## src/rtl/cpu_pkg.sv

```systemverilog
// Shared CPU definitions: register select codes, register-transfer op codes,
// sequencer state encoding and select-code helpers.
package cpu_pkg;

  localparam logic [7:0] AL = 8'h01;
  localparam logic [7:0] BL = 8'h02;
  localparam logic [7:0] CL = 8'h04;
  localparam logic [7:0] DL = 8'h08;

  typedef enum logic [1:0] {
    OP_MOV  = 2'b00,
    OP_LDI  = 2'b01,
    OP_XCHG = 2'b10,
    OP_CLR  = 2'b11
  } op_e;

  typedef enum logic [2:0] {
    ST_IDLE,
    ST_RD_A,
    ST_CAP_A,
    ST_RD_B,
    ST_CAP_B,
    ST_WR_1,
    ST_WR_2,
    ST_DONE
  } state_e;

  function automatic logic is_valid_sel(input logic [7:0] sel);
    return (sel == AL) || (sel == BL) || (sel == CL) || (sel == DL);
  endfunction

  // Only MOV and XCHG read a source register; LDI/CLR ignore cmd_src.
  function automatic logic uses_src(input op_e op);
    return (op == OP_MOV) || (op == OP_XCHG);
  endfunction

endpackage

```

## src/rtl/reg_xfer_seq.sv

```systemverilog
// Register-transfer sequencer: runs MOV/LDI/XCHG/CLR as multi-cycle read and
// write sequences on the register file port, one command at a time.
module reg_xfer_seq
  import cpu_pkg::*;
#(
  parameter int DATA_W = 8
) (
  input  logic              clk,
  input  logic              reset,
  input  logic              cmd_valid,
  output logic              cmd_ready,
  input  logic [1:0]        cmd_op,
  input  logic [7:0]        cmd_dst,
  input  logic [7:0]        cmd_src,
  input  logic [DATA_W-1:0] cmd_imm,
  output logic              reg_r,
  output logic [7:0]        reg_r_select,
  input  logic [DATA_W-1:0] reg_r_line,
  output logic              reg_w,
  output logic [7:0]        reg_w_select,
  output logic [DATA_W-1:0] reg_w_line,
  output logic              done,
  output logic              err
);

  state_e            state, state_nxt;
  op_e               op_q;
  logic [7:0]        dst_q, src_q;
  logic [DATA_W-1:0] imm_q;
  logic [DATA_W-1:0] tmp_a, tmp_b;
  logic              err_q;

  op_e  cmd_op_e;
  logic cmd_ok;
  logic accept;

  assign cmd_op_e  = op_e'(cmd_op);
  assign cmd_ready = (state == ST_IDLE) && !reset;
  assign accept    = cmd_valid && cmd_ready;
  assign cmd_ok    = is_valid_sel(cmd_dst) &&
                     (!uses_src(cmd_op_e) || is_valid_sel(cmd_src));

  // NOTE: sequential state is written with non-blocking assignments only, so
  // every flop samples pre-edge values regardless of process ordering.
  always_ff @(posedge clk or posedge reset) begin
    if (reset) state <= ST_IDLE;
    else       state <= state_nxt;
  end

  always_comb begin
    state_nxt = state;
    case (state)
      ST_IDLE: begin
        if (accept) begin
          if (!cmd_ok)             state_nxt = ST_DONE;
          else if (uses_src(cmd_op_e)) state_nxt = ST_RD_A;
          else                     state_nxt = ST_WR_1;
        end
      end
      ST_RD_A:  state_nxt = ST_CAP_A;
      ST_CAP_A: state_nxt = (op_q == OP_XCHG) ? ST_RD_B : ST_WR_1;
      ST_RD_B:  state_nxt = ST_CAP_B;
      ST_CAP_B: state_nxt = ST_WR_1;
      ST_WR_1:  state_nxt = (op_q == OP_XCHG) ? ST_WR_2 : ST_DONE;
      ST_WR_2:  state_nxt = ST_DONE;
      ST_DONE:  state_nxt = ST_IDLE;
      default:  state_nxt = ST_IDLE;
    endcase
  end

  // Command registers: the requester may change cmd_* freely after accept.
  always_ff @(posedge clk or posedge reset) begin
    if (reset) begin
      op_q  <= OP_MOV;
      dst_q <= '0;
      src_q <= '0;
      imm_q <= '0;
      err_q <= 1'b0;
    end else if (accept) begin
      op_q  <= cmd_op_e;
      dst_q <= cmd_dst;
      src_q <= cmd_src;
      imm_q <= cmd_imm;
      err_q <= !cmd_ok;
    end
  end

  // Capture at the end of CAP_x so both combinational and registered
  // reg_file read paths have settled by then.
  always_ff @(posedge clk or posedge reset) begin
    if (reset) begin
      tmp_a <= '0;
      tmp_b <= '0;
    end else begin
      if (state == ST_CAP_A) tmp_a <= reg_r_line;
      if (state == ST_CAP_B) tmp_b <= reg_r_line;
    end
  end

  // NOTE: every output gets a default before the case, so no path through
  // this block leaves a variable unassigned and no latch is inferred.
  always_comb begin
    reg_r        = 1'b0;
    reg_r_select = '0;
    reg_w        = 1'b0;
    reg_w_select = '0;
    reg_w_line   = '0;
    done         = 1'b0;
    err          = 1'b0;
    case (state)
      ST_RD_A, ST_CAP_A: begin
        reg_r        = 1'b1;
        reg_r_select = src_q;
      end
      ST_RD_B, ST_CAP_B: begin
        reg_r        = 1'b1;
        reg_r_select = dst_q;
      end
      ST_WR_1: begin
        reg_w        = 1'b1;
        reg_w_select = dst_q;
        case (op_q)
          OP_MOV, OP_XCHG: reg_w_line = tmp_a;
          OP_LDI:          reg_w_line = imm_q;
          default:         reg_w_line = '0;
        endcase
      end
      ST_WR_2: begin
        reg_w        = 1'b1;
        reg_w_select = src_q;
        reg_w_line   = tmp_b;
      end
      ST_DONE: begin
        done = 1'b1;
        err  = err_q;
      end
      default: ;
    endcase
  end

endmodule
```

## config.mk

```make
export PLATFORM = ihp-sg13g2
export DESIGN_NAME = reg_xfer_seq
export DESIGN_NICKNAME = d
export VERILOG_FILES = /design/src/rtl/cpu_pkg.sv /design/src/rtl/reg_xfer_seq.sv
export SDC_FILE = /design/constraint.sdc
export NUM_CORES = 1
export LEC_CHECK = 0
export ABC_AREA = 1
export BUFFER_PORTS_ARGS = -buffer_cell sg13g2_buf_2
export CAP_MARGIN = 20
export CORE_MARGIN = 20
export CORE_UTILIZATION = 53
export DETAILED_ROUTE_END_ITERATION = 8
export GPL_TIMING_DRIVEN = 1
export PLACE_DENSITY = 0.81
export SYNTH_ARGS = -nofsm -noshare
export SYNTH_HDL_FRONTEND = slang
export SYNTH_SLANG_ARGS = --single-unit
```

## constraint.sdc

```tcl
create_clock -name clk -period 1.2 [get_ports clk]
set_clock_uncertainty 0.05 [all_clocks]
set_input_delay 0.06 -clock clk [delete_from_list [all_inputs] [get_ports clk]]
set_output_delay 0.06 -clock clk [all_outputs]
set_load 0.02 [all_outputs]
```

# Yosys cells after proc, flatten, opt, wreduce, memory -nomap -nowiden
# Index checks and enable logic that the tools add are counted.
[totals]
out_inout_bits = 29
elab_cells = 63
inputBits = 37
ff_bits = 46
[op_classes]
eq_ne = 19
n_reduce_logical = 22
n_mux = 14
[op_table]
columns = ["operator", "count"]
rows = [
  ["$pmux 8 s2", 4],
  ["$pmux 3 s8", 1],
  ["$eq 8x1->1 const B", 2],
  ["$eq 8x2->1 const B", 2],
  ["$eq 8x3->1 const B", 2],
  ["$eq 8x4->1 const B", 2],
  ["$eq 3x3->1 const B", 4],
  ["$mux 3", 4],
  ["$logic_or 1x1->1", 8],
  ["$reduce_or 2->1", 4],
  ["$eq 3x2->1 const B", 2],
  ["$mux 1", 5],
  ["$eq 2x2->1 const B", 2],
  ["$logic_not 2->1", 2],
  ["$reduce_or 4->1", 1],
  ["$eq 3x1->1 const B", 1],
  ["$logic_and 1x1->1", 3],
  ["$logic_not 1->1", 3],
  ["$logic_not 3->1", 1],
  ["$eq 2x1->1 const B", 1],
  ["$ne 2x2->1 const B", 1],
]

# Depth between registers and ports, before layout
# Gate-level depths: netlist (run 1).
[logic_depth]
depth_word = 9
ltp_mapped = 8
depth_no_buf = 8

# Worst setup path after synthesis (run 1)
# No wires, ideal clock.
[synth_timing]
path_type = "reg2reg"
from = "register state[2]"
to = "register dst_q[0]"
path_buffers = 2
t_arrival_ps = 895
setup_time_ps = 118
slack_ps = 137
required_time_ps = 1032
synth_period_minus_slack_ps = 1063
path_stages_with_launch = 8
cell_sequence = "dfrbpq_1 buf_4 nor3_2 inv_1 nor2_2 nand2_2 buf_4 mux2_1"
[synth_between]
elab_chain_cells = 3
[synth_lines]
columns = ["element", "line", "source"]
rows = [
  ["start, declared", "reg_xfer_seq.sv:26", "state_e state, state_nxt;"],
  ["start signal, assigned", "reg_xfer_seq.sv:47", "else state <= state_nxt;"],
  ["$logic_not 3->1", "reg_xfer_seq.sv:38", "assign cmd_ready = (state == ST_IDLE) && !reset;"],
  ["$logic_and 1x1->1", "reg_xfer_seq.sv:38", ""],
  ["named net cmd_ready", "reg_xfer_seq.sv:11", "output logic cmd_ready,"],
  ["$logic_and 1x1->1", "reg_xfer_seq.sv:39", "assign accept = cmd_valid && cmd_ready;"],
  ["end signal, assigned", "reg_xfer_seq.sv:81", "dst_q <= cmd_dst;"],
  ["end, declared", "reg_xfer_seq.sv:28", "logic [7:0] dst_q, src_q;"],
]
# The timed path passes the listed nets, and every way through them passes these cells.
# A chain may end at the register's enable or synchronous reset.

# Worst setup path after layout (run 1)
[layout_timing]
from = "register state[2]"
to = "output reg_w_line[5]"
[layout_between]
elab_chain_cells = 2
word_cells_on_any_way = 3
classes_between = "eq/ne: 2; mux: 1"
[layout_lines]
columns = ["element", "line", "source"]
rows = [
  ["$eq 3x3->1", "reg_xfer_seq.sv:110", "case (state)"],
  ["$pmux 8 s2 (*)", "reg_xfer_seq.sv:110", ""],
  ["end, declared", "reg_xfer_seq.sv:21", "output logic [DATA_W-1:0] reg_w_line,"],
]
# Mark *: on every way between the ends. The rest lies on a longest branch, timed or not.

==> results of run 1 <==
## layout make-up
type                    instances  area (sq um)
inverters                      34           205
repair buffers                146          1710
clock buffers                   9           131
multi-input cells             184          1730
clock inverters                 2          10.9
fillers                       260          1340
flip-flops and latches         46          2260
## sequential cells by signal (all words and copies together), names as in the netlist
| signal | flops |
|---|---|
| dst_q | 8 |
| tmp_a | 8 |
| err_q | 1 |
| tmp_b | 8 |
| imm_q | 8 |
| state | 3 |
| src_q | 8 |
| op_q | 2 |
## worst paths after layout
check / start / endpoint
setup reg to reg: state[0]$_DFFE_PP0P_ / dst_q[2]$_DFFE_PP0P_
max in group asynchronous: reset / tmp_b[1]$_DFFE_PP0P_
setup / recovery: state[2]$_DFFE_PP0P_ / reg_w_line[5]
min in group asynchronous: reset / dst_q[2]$_DFFE_PP0P_
hold / removal: cmd_op[0] / op_q[0]$_DFFE_PP0P_
hold reg to reg: tmp_b[0]$_DFFE_PP0P_ / tmp_b[0]$_DFFE_PP0P_
## kinds of logic after synthesis
logic type / Yosys count
flops: 46
mux: 11
compound gates: 73
xor+xnor: 4
simple gates: 96
buf+inv: 43
## timing repair
| action | 4_1_cts | 5_1_grt |
|---|---|---|
| endpoints found under the hold margin | 41 | 0 |
| gates resized for setup | 26 | 25 |
| hold buffers | 33 | 0 |
| gates cloned | 0 | 0 |
| setup buffers | 11 | 9 |
| pin swaps | 8 | 12 |
| endpoints found under the setup margin | 24 | 51 |
## metal layers
metal | up-vias | routed length, um
Metal5 | - | 0
Metal4 | 0 | 542
Metal3 | 75 | 4090
Metal2 | 1096 | 5760
Metal1 | 1226 | -
## Yosys cell counts (all sizes together)
cell type   n  share of area [%]
nand2      58                 10
dfrbpq     46                 54
o21ai      43                9.3
inv        34                4.5
nor2       33                5.8
a21oi      21                4.5
mux2       11                4.8
buf         9                2.0
a22oi       8                2.1
nor3        4                1.2
xnor2       3                1.0
a221oi      1               0.35
nand2b      1               0.22
xor2        1               0.35
## through the flow
stage               cell area, sq um  power, uW
finish                          6050       6590
floorplan                       4190       4640
detailed placement              4940       5520
global route                    6050       6940
global placement                4940       5440
CTS                             5800       6380
## critical path, stage by stage (launching register included)
cell and delay, ns:
dfrbpq_2 0.21, inv_1 0.05, nor2_1 0.12, nand2_2 0.14, buf_8 0.12, o21ai_1 0.11
buf_2 0.13
## power breakdown
group	internal, uW	total [uW]	switching, uW
clock network	280	605	325
logic	1140	2630	1490
registers	3040	3350	306
==> run_results.csv, run 1 <==
group,metric,value,unit
run_status,violations,"setup timing",
routing,drcViolationCount,0,
cts,clkSlewWorstSetupHoldPaths,0.04,ns
global_route,track_usage,8.46,%
timing,max_slew.worst_pin.slew,0.205,ns
timing,setup_viol,6,
setup_path,crit_path_max_fanout,8,
hold_path,hold-path-cell-count,3,
global_route,metal2_usage,23.8,%
power_and_ir_drop,p_leak,0.142,uW
layout,nNetsFinal,458,
yosys,synth_cell_types,20,
yosys,synth_warnings,1,
cts,cts_tree,"built",
timing,drv_fanout,0,
cts,cts_buffer_depth,2,
yosys,synth.yosys.seq_area_share,53.7,%
global_route,antenna_found_initial,0,
die,die_x,129,um
setup_path,cp-start-kind,"flip-flop",
timing,timing.hold.ws,0.0179,ns
setup_path,reg2reg_depth,9,
timing,timing.fmax,814,MHz
die,die_h,129,um
timing,tns,-0.101,ns
die,initial_core_util,56.8,%
cts,ctsHtreeMaxLevel,3,
placed_design,dp_slack,0.0208,ns
routing,antenna_left,0,
placed_design,io_buffers,65,
layout,area_delta_synth_final,44.2,%
global_route,grt.metal3_usage,11.6,%
global_route,grt_pass1_wl,15.3,mm
layout,antenna_cells,0,
layout,instances_no_fill,421,
placed_design,gp_congestion,0.504,
layout,layout_commonest_cell,"buf_2",
global_route,grt_start_max_net_pins,9,
power_and_ir_drop,peakVddDrop,0.00958,V
yosys,ys_seq_elements,46,
power_and_ir_drop,pwr_density_cell,1090,mW/mm^2
yosys,synth_comb_area_leader,"simple AND/OR/NAND/NOR gates",
global_route,grt_pass1_vias,2303,
cts,cts_made_buffers,9,
layout,fin_util,81.9,%
global_route,grtUsagemetal4,0,%
layout,final_cell_mix,"67 x buf_2, 49 x nand2_1, 43 x o21ai_1, 43 x dfrbpq_1, 33 x dlygate4sd3_1",
routing,drt_iter0_drc,129,
timing,rsz0062_at_grt,"yes",
yosys,muxShareOfSynthArea,4.76,%
yosys,syn_nets,310,
hold_path,hold_path.class,"in -> reg",
global_route,grt.overflow.total,0,
timing,fin_ws,-0.0279,ns
timing,hold_viol,0,
yosys,synth_compound_area_share,16.3,%
yosys,synth_area,0.00419,sq mm
cts,cts_root_buffer,"buf_4",
setup_path,reg2reg_slack,0.01,ns
die,die_area,0.0166,sq mm
job,maxCapViolations,0,
die,core,0.00738,sq mm
routing,via_per_inst,5.69,
yosys,synthCells,273,
timing,finalWorstPathRequiredPeriod,1.23,ns
setup_path,worst_setup_path_end_kind,"output pin",
routing,finalWirelength,10.4,mm
setup_path,crit_arrival,1.12,ns
run_status,status,"finished with violations",
cts,cts_sinks,46,
routing,num_vias,2397,
die,ios,66,
layout,drive_above_1_share,28.3,%
yosys,synthXorXnorAreaFrac,1.38,%
placed_design,dp.cells,358,
routing,dr.pass1.iters,4,
die,well_tap_count,0,
timing,timing.final.crit_share,102,%
routing,wire_per_inst,24.7,um
placed_design,hpwl,7.18,mm
yosys,syn_area_per_cell,15.4,sq um
timing,slew_violations,0,
yosys,synthSimpleGateAreaFrac,17.4,%
cts,clk_latency,0.23,ns
global_route,top_usage_layer,"Metal2",
timing,maxSlewHeadroom,91.8,%
setup_path,crit_required,1.09,ns
die,rows,22,
setup_path,criticalPathCategory,"reg -> out",
Power figures use the tool's default switching activity.
==> inputs of run 2 (changes only) <==
Settings changed: ABC_AREA 1 to unset, CORE_UTILIZATION 53 to 54, MAX_ROUTING_LAYER set to Metal4.
==> run_results.csv, run 2 <==
group,metric,value,unit
run_status,status,"finished with violations",
run_status,violations,"setup timing",
layout,antenna_cells,0,
timing,fin_ws,-0.0819,ns
setup_path,worst_setup_path_end_kind,"output pin",
global_route,grt_start_max_net_pins,9,
timing,drv_fanout,0,
yosys,synthCells,230,
timing,finalWorstPathRequiredPeriod,1.28,ns
yosys,ys_seq_elements,46,
die,die_h,132,um
setup_path,reg2reg_slack,0.06,ns
yosys,netlist_top_cells_area,"dfrbpq_1 50%, mux2_1 21%, a22oi_1 6.7%, nor2b_1 5.0%, o21ai_1 3.0%",
cts,cts_sinks,46,
yosys,synth_top_flop_cell,"dfrbpq_1",
timing,maxSlewHeadroom,90.1,%
routing,drcViolationCount,0,
placed_design,gp_congestion,0.649,
setup_path,criticalPathCategory,"reg -> out",
global_route,antenna_found_initial,0,
power_and_ir_drop,total_power,7870,uW
setup_path,worst_r2r_endpoint,"src_q[0]$_DFFE_PP0P_",
cts,cts_made_buffers,9,
power_and_ir_drop,pwr_density_cell,1240,mW/mm^2
placed_design,dp_slack,0.0805,ns
yosys,syn_area_per_cell,19.7,sq um
hold_path,hold_path.class,"in -> async",
yosys,synth_warnings,1,
yosys,synth_area,0.00453,sq mm
setup_path,timing.rr.start,"state[1]$_DFFE_PP0P_",
setup_path,reg2reg_depth,6,
timing,tns,-1.00,ns
die,ios,66,
global_route,track_usage,12.4,%
setup_path,crit_required,1.09,ns
routing,via_per_inst,6.69,
power_and_ir_drop,peakVddDrop,0.0153,V
setup_path,startpoint,"state[0]$_DFFE_PP0P_",
placed_design,io_buffers,65,
timing,timing.final.crit_share,107,%
routing,drt_iter0_drc,231,
global_route,grt_pass1_vias,2361,
layout,area_delta_synth_final,40.8,%
routing,finalWirelength,12.6,mm
cts,clk_latency,0.24,ns
layout,drive_above_1_share,31.7,%
die,rows,23,
layout,nNetsFinal,419,
die,well_tap_count,0,
global_route,grt_pass1_wl,16.9,mm
die,die_x,132,um
cts,cts_root_buffer,"buf_4",
routing,dr.pass1.iters,4,
yosys,synth.yosys.seq_area_share,49.8,%
timing,slew_violations,0,
yosys,ys_top_cells_by_count,"53 x mux2_1, 46 x dfrbpq_1, 28 x a22oi_1",
yosys,synth_cell_types,25,
timing,setup_viol,23,
power_and_ir_drop,p_leak,0.169,uW
yosys,synth_top_area_share,49.8,%
setup_path,cp-start-kind,"flip-flop",
die,core,0.00793,sq mm
setup_path,crit_arrival,1.17,ns
routing,wire_per_inst,32.9,um
layout,final_cell_mix,"75 x buf_2, 53 x mux2_1, 42 x dfrbpq_1",
timing,hold_viol,0,
placed_design,hpwl,7.22,mm
job,maxCapViolations,0,
timing,rsz0062_at_grt,"yes",
global_route,grt.overflow.total,0,
cts,cts_tree,"built",
timing,max_slew.worst_pin.slew,0.247,ns
cts,cts_buffer_depth,2,
cts,clkSlewWorstSetupHoldPaths,0.06,ns
layout,fin_util,80.3,%
yosys,synth_top_cell_by_area,"dfrbpq_1",
routing,antenna_left,0,
setup_path,crit_path_max_fanout,6,
routing,num_vias,2557,
timing,timing.fmax,780,MHz
layout,layout_commonest_cell,"buf_2",
die,die_area,0.0173,sq mm
yosys,yosysMostFrequentCell,"mux2_1",
cts,ctsHtreeMaxLevel,3,
die,initial_core_util,57.1,%
yosys,syn_nets,267,
[run 2: changes by cell type after synthesis, sizes merged, moves of 20 or more]
cell	change
inv	-28
o21ai	-28
nand2	-46
nor2	-30
nor2b	+26
a22oi	+20
mux2	+42
[run 2: stage by stage]
| stage | std cells | instance area (sq um) | hold slack (ns) |
|---|---|---|---|
| 6_report | 382 | 6370 | 0.0471 |
| 4_1_cts | 365 | 6040 | 0.00213 |
| 3_5_place_dp | 311 | 5160 | 0.203 |
| 5_1_grt | 382 | 6370 | 0.0382 |
| 3_3_place_gp | 311 | 5160 | 0.202 |
| 2_1_floorplan | 230 | 4530 | 0.113 |
[run 2: cell type report]
class                           instances  area (sq um)
Timing Repair Buffer                  158          1890
Clock buffer                            9           131
Multi-Input combinational cell        161          2030
Sequential cell                        46          2260
Inverter                                6          45.4
Clock inverter                          2          10.9
Fill cell                             256          1560
[run 2: report_power, final]
part,internal (uW),switching (uW)
clock,282,378
combinational,2020,1630
sequential,3120,438
[run 2: repair_timing]
action	in CTS	in global routing
resized for setup	30	25
endpoints found under the hold margin	41	0
endpoints found under the setup margin	27	54
pin swaps	6	23
setup buffers	10	17
hold buffers	33	0
[run 2: cell families after synthesis]
group | count (synthesis) | synth area share (%)
AND/OR/NAND/NOR | 59 | 12.0
multiplexers | 53 | 21.3
AO/OA/AOI/OAI | 46 | 10.3
flip-flops | 46 | 49.8
buffers and inverters | 23 | 5.65
XOR/XNOR | 3 | 0.963
[run 2: how the worst max path moves through the flow]
stage                                      end  slack, ns  depth (start not counted)
final                          reg_r_select[1]      -0.08                          5
after global routing           reg_r_select[1]      -0.15                          5
after CTS                      reg_r_select[3]     -0.003                          6
after detailed placement         reg_w_line[6]       0.08                          7
after global placement           reg_w_line[6]       0.09                          7
after floorplan           state[1]$_DFFE_PP0P_       0.09                          7
[run 2: layer usage]
| metal | global-route usage (%) | wire length, um | share of wire, % |
|---|---|---|---|
| Metal5 | - | 0 | 0 |
| Metal3 | 12.4 | 4810 | 38 |
| Metal4 | 0.814 | 1230 | 9.8 |
| Metal2 | 24.1 | 6540 | 52 |
[run 2: critical path, cell delays in order (launching register included)]
cell      delay, ns
dfrbpq_2       0.26
nor2b_2        0.18
or2_2          0.15
a22oi_1        0.09
o21ai_1        0.12
buf_2          0.14
==> inputs of run 3 (changes only) <==
Settings changed: CORE_MARGIN 20 to 17.
==> run_results.csv, run 3 (synthesis results as in run 2) <==
group,metric,value,unit
run_status,status,"finished with violations",
run_status,violations,"setup timing",
routing,finalWirelength,10.8,mm
die,die_area,0.0158,sq mm
routing,routedLengthmetal2,5.84,mm
power_and_ir_drop,combPwrFrac,45.3,%
hold_path,hold-path-cell-count,2,
power_and_ir_drop,peakVddDrop,0.0133,V
routing,num_vias,2357,
cts,clkSlewWorstSetupHoldPaths,0.05,ns
timing,rsz0062_at_grt,"yes",
cts,cts_root_buffer,"buf_4",
setup_path,crit_arrival,1.13,ns
layout,layout_commonest_cell,"buf_2",
layout,antenna_cells,0,
die,core,0.00793,sq mm
die,rows,23,
routing,antenna_left,0,
global_route,grt_pass1_vias,2287,
setup_path,reg2reg_depth,6,
placed_design,dp.cells,312,
cts,cts_buffer_depth,2,
timing,max_slew.worst_pin.slew,0.270,ns
setup_path,crit_required,1.09,ns
setup_path,cpMostUsedCell,"buf_2",
setup_path,worst_r2r_endpoint,"src_q[1]$_DFFE_PP0P_",
timing,finalWorstPathRequiredPeriod,1.24,ns
job,maxCapViolations,0,
timing,slew_violations,0,
setup_path,worst_setup_path_end_kind,"output pin",
die,die_h,126,um
cts,cts_sinks,46,
layout,drive_above_1_share,31.5,%
die,die_x,126,um
layout,fin_util,78.4,%
global_route,grt_start_max_net_pins,9,
timing,hold_viol,0,
timing,timing.final.crit_share,104,%
die,initial_core_util,57.1,%
power_and_ir_drop,swShare,29.6,%
layout,instances_no_fill,371,
global_route,grt.overflow.total,0,
die,ios,66,
routing,drt_iter0_drc,166,
setup_path,cpMaxStageDelayCell,"dfrbpq_2",
routing,wire_per_inst,29.2,um
layout,area_delta_synth_final,37.3,%
hold_path,hold_start,"cmd_src[1]",
power_and_ir_drop,pwr_density_cell,1210,mW/mm^2
routing,via_per_inst,6.35,
power_and_ir_drop,p_int,5310,uW
global_route,grt_pass1_wl,16.2,mm
cts,cts_tree,"built",
setup_path,max_stage_delay,0.23,ns
setup_path,crit_path_max_fanout,5,
power_and_ir_drop,switchingPower,2240,uW
cts,cts_made_buffers,9,
global_route,antenna_found_initial,0,
timing,drv_fanout,0,
hold_path,hold_path.class,"in -> reg",
routing,dr.pass1.iters,4,
routing,wl_metal3,4.20,mm
global_route,track_usage,12.8,%
timing,timing.fmax,803,MHz
setup_path,criticalPathCategory,"reg -> out",
power_and_ir_drop,total_power,7540,uW
cts,clk_latency,0.22,ns
cts,ctsHtreeMaxLevel,3,
placed_design,hpwl,7.51,mm
timing,fin_ws,-0.0449,ns
placed_design,io_buffers,65,
hold_path,hold_end,"src_q[1]$_DFFE_PP0P_",
power_and_ir_drop,power.clock.fraction,8.0,%
routing,drcViolationCount,0,
timing,setup_viol,6,
power_and_ir_drop,p_leak,0.172,uW
timing,maxSlewHeadroom,89.2,%
setup_path,cp-start-kind,"flip-flop",
die,well_tap_count,0,
setup_path,critical_path.cell_chain,"buf_8, nor2b_2, buf_2, buf_1, a22oi_1, nor2b_1, buf_2",
routing,wl_metal4,796,um
placed_design,gp_congestion,0.638,
layout,final_cell_mix,"77 x buf_2, 53 x mux2_1, 42 x dfrbpq_1",
layout,nNetsFinal,408,
power_and_ir_drop,p_seq_share,46.7,%
setup_path,reg2reg_slack,0.02,ns
setup_path,timing.rr.start,"state[1]$_DFFE_PP0P_",
[run 3: cell count changes in the layout (fill, tap and decap cells not counted), sizes merged]
cell,delta
buf,-10
dlygate4sd3,-1
[run 3: area by class of cell]
cell class	count	area (sq um)
Clock buffer	9	131
Clock inverter	2	10.9
Fill cell	282	1710
Inverter	6	41.7
Multi-Input combinational cell	161	2030
Sequential cell	46	2260
Timing Repair Buffer	147	1740
[run 3: power by group through the flow]
stage | registers (uW) | logic, uW | clock network [uW]
CTS | 3510 | 3010 | 603
global placement | 3480 | 2650 | 0
global route | 3590 | 3620 | 669
finish | 3520 | 3410 | 606
floorplan | 3330 | 2070 | 0
detailed placement | 3510 | 2710 | 0
[run 3: metal layers]
metal	share of wire (%)	track usage, %	vias up
Metal1	-	-	1144
Metal4	7.3	0.331	0
Metal2	54	25.6	1091
Metal3	39	12.6	122
Metal5	0	-	-
[run 3: worst max-delay path by stage]
stage                              start              endpoint  slack (ns)  cells past startpoint
floorplan           state[2]$_DFFE_PP0P_  state[1]$_DFFE_PP0P_        0.09                      7
global placement    state[0]$_DFFE_PP0P_       reg_r_select[6]        0.11                      6
detailed placement  state[0]$_DFFE_PP0P_       reg_r_select[0]        0.08                      5
CTS                 state[1]$_DFFE_PP0P_       reg_r_select[0]       -0.04                      6
global route        state[1]$_DFFE_PP0P_       reg_r_select[5]       -0.11                      7
finish              state[1]$_DFFE_PP0P_       reg_w_select[0]       -0.04                      7
[run 3: critical path, delay by kind of cell, from the launching register on]
family | cells | cell delay [ns]
compound gates | 1 | 0.07
buf+inv | 4 | 0.43
flops | 1 | 0.23
simple gates | 2 | 0.18
[run 3: what timing repair did]
| item | 4_1_cts | 5_1_grt |
|---|---|---|
| hold buffers | 32 | 0 |
| pin swaps | 7 | 20 |
| endpoints found under the setup margin | 28 | 35 |
| gates resized for setup | 25 | 22 |
| endpoints found under the hold margin | 40 | 0 |
| setup buffers | 8 | 8 |
[run 3: metrics by stage]
stage / hold slack, ns / setup slack (ns) / cell area (sq um) / setup TNS, ns
after floorplan: 0.113 / 0.0949 / 4530 / 0
after global placement: 0.203 / 0.107 / 5170 / 0
after detailed placement: 0.205 / 0.0813 / 5170 / 0
after CTS: 0.00105 / -0.0374 / 6000 / -0.0844
after global routing: 0.000932 / -0.109 / 6210 / -1.51
final: 0.0120 / -0.0449 / 6210 / -0.154
